--- src/rtl/loc_walk_datapath.sv ---
// Grid walker datapath: 4-bit x/y location registers, single-step adder, LIFO of visited cells.
// Optional per-clock trace print enabled by defining LOC_DP_TRACE_EN.
module loc_walk_datapath #(
   parameter int DEPTH = 256
) (
   input  logic       clk,
   input  logic       rst,
   input  logic       rgLd,
   input  logic [1:0] dir,
   input  logic       push,
   input  logic       pop,
   input  logic       adderEn,
   output logic       cntReach,
   output logic       empStck,
   output logic [7:0] nxtLoc,
   output logic [7:0] curLoc
);

   localparam int AW = $clog2(DEPTH);
   localparam int PW = AW + 1;

   logic [3:0] xr;
   logic [3:0] yr;
   logic       sl;
   logic [3:0] sel;
   logic [3:0] addend;
   logic [3:0] sum;
   logic [7:0] stepped;

   logic [7:0]    mem [DEPTH];
   logic [PW-1:0] ptr;
   logic [AW-1:0] widx;
   logic [AW-1:0] ridx;
   logic [7:0]    top;
   logic          full;
   logic          do_push;
   logic          do_pop;

   assign curLoc = {xr, yr};

   assign sl  = dir[1] ^ dir[0];
   assign sel = sl ? xr : yr;

   always_comb begin
      addend = 4'h0;
      unique case (dir[0])
         1'b1: addend = 4'h1;
         1'b0: addend = 4'hF;
      endcase
   end

   assign sum      = adderEn ? (sel + addend) : 4'h0;
   assign cntReach = ((sel + {3'b000, dir[0]}) == 4'h0);
   assign stepped  = sl ? {sum, yr} : {xr, sum};

   assign empStck = (ptr == '0);
   assign full    = (ptr == PW'(DEPTH));
   assign widx    = ptr[AW-1:0];
   assign ridx    = AW'(ptr - PW'(1));
   assign top     = empStck ? 8'h00 : mem[ridx];

   // pop beats push; both ignored at the stack boundaries
   assign do_pop  = pop && !empStck;
   assign do_push = push && !pop && !full;

   always_comb begin
      nxtLoc = curLoc;
      if (rst)
         nxtLoc = 8'h00;
      else if (pop)
         nxtLoc = top;
      else if (adderEn)
         nxtLoc = stepped;
   end

   always_ff @(posedge clk) begin
      if (rst) begin
         xr <= 4'h0;
         yr <= 4'h0;
      end else if (rgLd) begin
         xr <= nxtLoc[7:4];
         yr <= nxtLoc[3:0];
      end
   end

   always_ff @(posedge clk) begin
      if (rst)
         ptr <= '0;
      else if (do_pop)
         ptr <= ptr - PW'(1);
      else if (do_push)
         ptr <= ptr + PW'(1);
   end

   always_ff @(posedge clk) begin
      if (!rst && do_push)
         mem[widx] <= curLoc;
   end

`ifdef LOC_DP_TRACE_EN
   always @(posedge clk) begin
      $display("loc_dp: curLoc=%b nxtLoc=%b dir=%b adderEn=%b sl=%b sel=%b",
               curLoc, nxtLoc, dir, adderEn, sl, sel);
   end
`else
`endif

endmodule

--- config.mk ---
export PLATFORM = asap7
export DESIGN_NAME = loc_walk_datapath
export DESIGN_NICKNAME = d
export VERILOG_FILES = /design/src/rtl/loc_walk_datapath.sv
export SDC_FILE = /design/constraint.sdc
export NUM_CORES = 2
export LEC_CHECK = 0
export ABC_AREA = 1
export BUFFER_PORTS_ARGS = -buffer_cell BUFx2_ASAP7_75t_R
export CAP_MARGIN = 20
export CORE_MARGIN = 1
export CORE_UTILIZATION = 39
export CORNER = BC
export DETAILED_ROUTE_END_ITERATION = 8
export PLACE_DENSITY_LB_ADDON = 0.12
export SKIP_LAST_GASP = 1
export SLEW_MARGIN = 40
export SYNTH_ARGS = -nofsm -noshare
export SYNTH_HDL_FRONTEND = slang
export SYNTH_SLANG_ARGS = --single-unit
--- constraint.sdc ---
# times in ps, capacitances in fF
create_clock -name clk -period 340 [get_ports clk]
set_input_delay 34 -clock clk [delete_from_list [all_inputs] [get_ports clk]]
set_output_delay 34 -clock clk [all_outputs]
set_load 1 [all_outputs]
==> reports/metrics.yaml <==
netlist_area_sq_mm: 0.001536
start_kind: "flop"
grt_overflow: 0
hold_end: "mem[29][0]$_DFFE_PP_"
cp_max_fo: 16
grt_pass1_wl_microns: 59760
cts_buffers: 117
cts_max_path_buffers: 4
clock_latency_ps: 106
m2Wirelength_microns: 18220
place_area_sq_mm: 0.001579
highest_layer: "M6"
fin_skew_ps: 14.92
ys_warn_count: 1
die_area_sq_mm: 0.004195
seq_power_share: 0.312
final_nets: 12129
drv_slew: 0
syn-mean-instance-area_sq_um: 0.1284
synth.top_cell.area_share: 0.3919
fin_util: 0.4262
worstPathRequired_ps: 306
fin_crit_sh: 1.441
rows: 232
initial_core_util: 0.3912
dp_cells: 12525
drt-pass1-iter-count: 4
grt_start_max_net_pins: 78
min_path_cells: 6
synth_ff_type: "DFFHQNx1"
hold_path.class: "in2reg"
mostFrequentLayoutCells: "3394 x NOR2x1, 2055 x DFFHQNx1, 1310 x AO21x1"
powerDensity_mw_per_mm2: 20380
reg2reg_depth: 19
synth-seq-cells: 2065
fp.dieH_microns: 64.77
whs_ps: 26.68
numClockSinks: 2065
crit_type: "reg2out"
drt-total-wl_microns: 42730
hpwl_microns: 28900
avgRoutedWirePerCell_microns: 3.311
clockRootBuffer: "BUFx16f"
seq_area_frac_synth: 0.3919
dr_wl_m3_microns: 20670
grt.total_usage: 0.1175
violations: "negative setup slack"
drive_gt1_frac: 0.1881
r2r_end: "mem[15][5]$_DFFE_PP_"
r2r-start: "ptr[1]$_SDFFE_PP0P_"
synth_area_leader_cell: "DFFHQNx1"
outcome: "finished, violations left"
io_pins: 26
p_comb_frac: 0.422
vias: 104276
synth.distinct_cells: 34
async_flop_share: 0
first_global_vias: 88641
area_delta_synth_final_pct: 8.936
cts-htree-levels: 3
critPathCaptureType: "primary output"
place_congestion: 0.6024
worstPathArrival_ps: 456
ir_worst_vdd_uv: 8015
fin_crit_ps: 490.0
drt_iter0_markers: 1609
power_switching_mw: 13.39
cap_violations: 0
final_common_cell: "NOR2x1"
antenna_cells: 0
design_area_sq_mm: 0.001674
leakage_nw: 1115
tightestPinTransition_ps: 197.2
hold_violations: 0
hp-start: "rst"
io_buffers: 25
setup_viol: 1873
synth_nets: 11973
ant_nets: 0
rsz0062_at_grt: "yes"
switching_share: 0.3926
yosys-top-cells-area: "DFFHQNx1 39%, NOR2x1 19%, AO21x1 7.5%"
path_clk_slew_ps: 17
clkPwrFrac: 0.266
die_w_microns: 64.77
p_int_mw: 20.72
postLayoutSetupSlackWorst_ps: -150.0
fin_cells: 12906
fmax_mhz: 2041
dp_slack_ps: -48.19
via_per_inst: 8.080
cts_tree: "built"
slew_headroom: 0.3836
core_sq_mm: 0.003927
route.detailed.drc: 0
rrSetupSlack_ps: -31
synthCells: 11963
m4_length_microns: 3400
[power groups by stage]
stage | Combinational [mW] | Clock, mW | Sequential, mW
detailed placement | 14.1 | 0 | 11.0
finish | 14.4 | 9.08 | 10.6
floorplan | 10.5 | 0 | 10.9
CTS | 14.3 | 9.16 | 10.6
global route | 15.0 | 9.41 | 10.6
global placement | 14.1 | 0 | 11.0
[cells by family (layout without fill, tap and decap cells)]
group                      count (synthesis)  in the layout  synth area share
AOI/OAI and AO/OA                       3380           3380            0.2291
xor gates and xnor gates                  10             10          0.001044
adders and majority gates                  2              2         0.0002657
buffers and inverters                   1586           1810           0.06884
DFF                                     2065           2065            0.3919
and+or+nand+nor                         4920           4941            0.3088
[per-layer routing]
metal  global-route usage  up-vias
M1                      -    39181
M2                 0.2988    59963
M3                 0.2392     4793
M4                0.02281      335
M5               0.008978        4
M6                      0        0
M7                      0        -
[how the worst max path moves through the flow]
| stage | start | endpoint | slack [ps] | cells past startpoint |
|---|---|---|---|---|
| 2_1_floorplan | ptr[0]$_SDFFE_PP0P_ | nxtLoc[0] | 20 | 15 |
| 3_3_place_gp | ptr[0]$_SDFFE_PP0P_ | nxtLoc[0] | -46 | 14 |
| 3_5_place_dp | ptr[0]$_SDFFE_PP0P_ | nxtLoc[0] | -48 | 14 |
| 4_1_cts | ptr[0]$_SDFFE_PP0P_ | nxtLoc[4] | -165 | 17 |
| 5_1_grt | ptr[1]$_SDFFE_PP0P_ | nxtLoc[4] | -169 | 17 |
| 6_report | ptr[1]$_SDFFE_PP0P_ | nxtLoc[0] | -150 | 14 |
[critical path, stage by stage (launching register included)]
cell and delay (ps):
DFFHQNx3 58, NAND2x2 19, XOR2x2 38, BUFx10 22, BUFx6f 27, AOI21x1 10, OAI21x1 12, AOI21x1 10
OAI21x1 17, AOI21x1 17, OAI21x1 24, NAND2x1 13, AOI21x1 15, NOR2x1 14, BUFx3 19
[registers in the layout (all words and copies together) (netlist names)]
register  flops
mem        2048
yr            4
ptr           9
xr            4
[metrics by stage]
stage	total power, mW	setup TNS, ps
3_5_place_dp	25.05	-13816
4_1_cts	34.04	-9865
2_1_floorplan	21.37	0
6_report	34.11	-27614
3_3_place_gp	25.03	-11248
5_1_grt	35.04	-38157
[synth_stat cells (4+ instances only)]
cell	count
AND2x2	37
AND2x4	6
AND3x1	233
AO21x1	1310
AO21x2	24
AOI21x1	691
AOI22x1	248
BUFx12f	6
BUFx2	811
BUFx3	146
BUFx4	12
BUFx4f	18
BUFx5	4
BUFx6f	26
DFFHQNx1	2065
INVx1	557
INVx2	6
NAND2x1	585
NAND2x2	55
NOR2x1	3415
NOR2x2	65
NOR3x1	488
OA211x2	5
OA21x2	753
OAI21x1	345
OR5x1	32
XOR2x2	9
[layout make-up]
| type | instances | area (sq um) |
|---|---|---|
| Clock buffer | 167 | 61.43 |
| Timing Repair Buffer | 1039 | 125.0 |
| Tap cell | 698 | 20.35 |
| Multi-Input combinational cell | 8333 | 834.1 |
| Fill cell | 18871 | 2253 |
| Inverter | 563 | 25.41 |
| Clock inverter | 41 | 5.118 |
| Sequential cell | 2065 | 602.3 |
[repair_timing]
| action | in CTS | in global routing |
|---|---|---|
| endpoints found under the setup margin | 1446 | 1831 |
| endpoints found under the hold margin | 45 | 0 |
| pin swaps | 17 | 39 |
| setup buffers | 24 | 63 |
| gates resized for setup | 58 | 146 |
| hold buffers | 32 | 0 |
| gates cloned | 14 | 29 |
No activity file was read; power rests on OpenSTA's default activity.
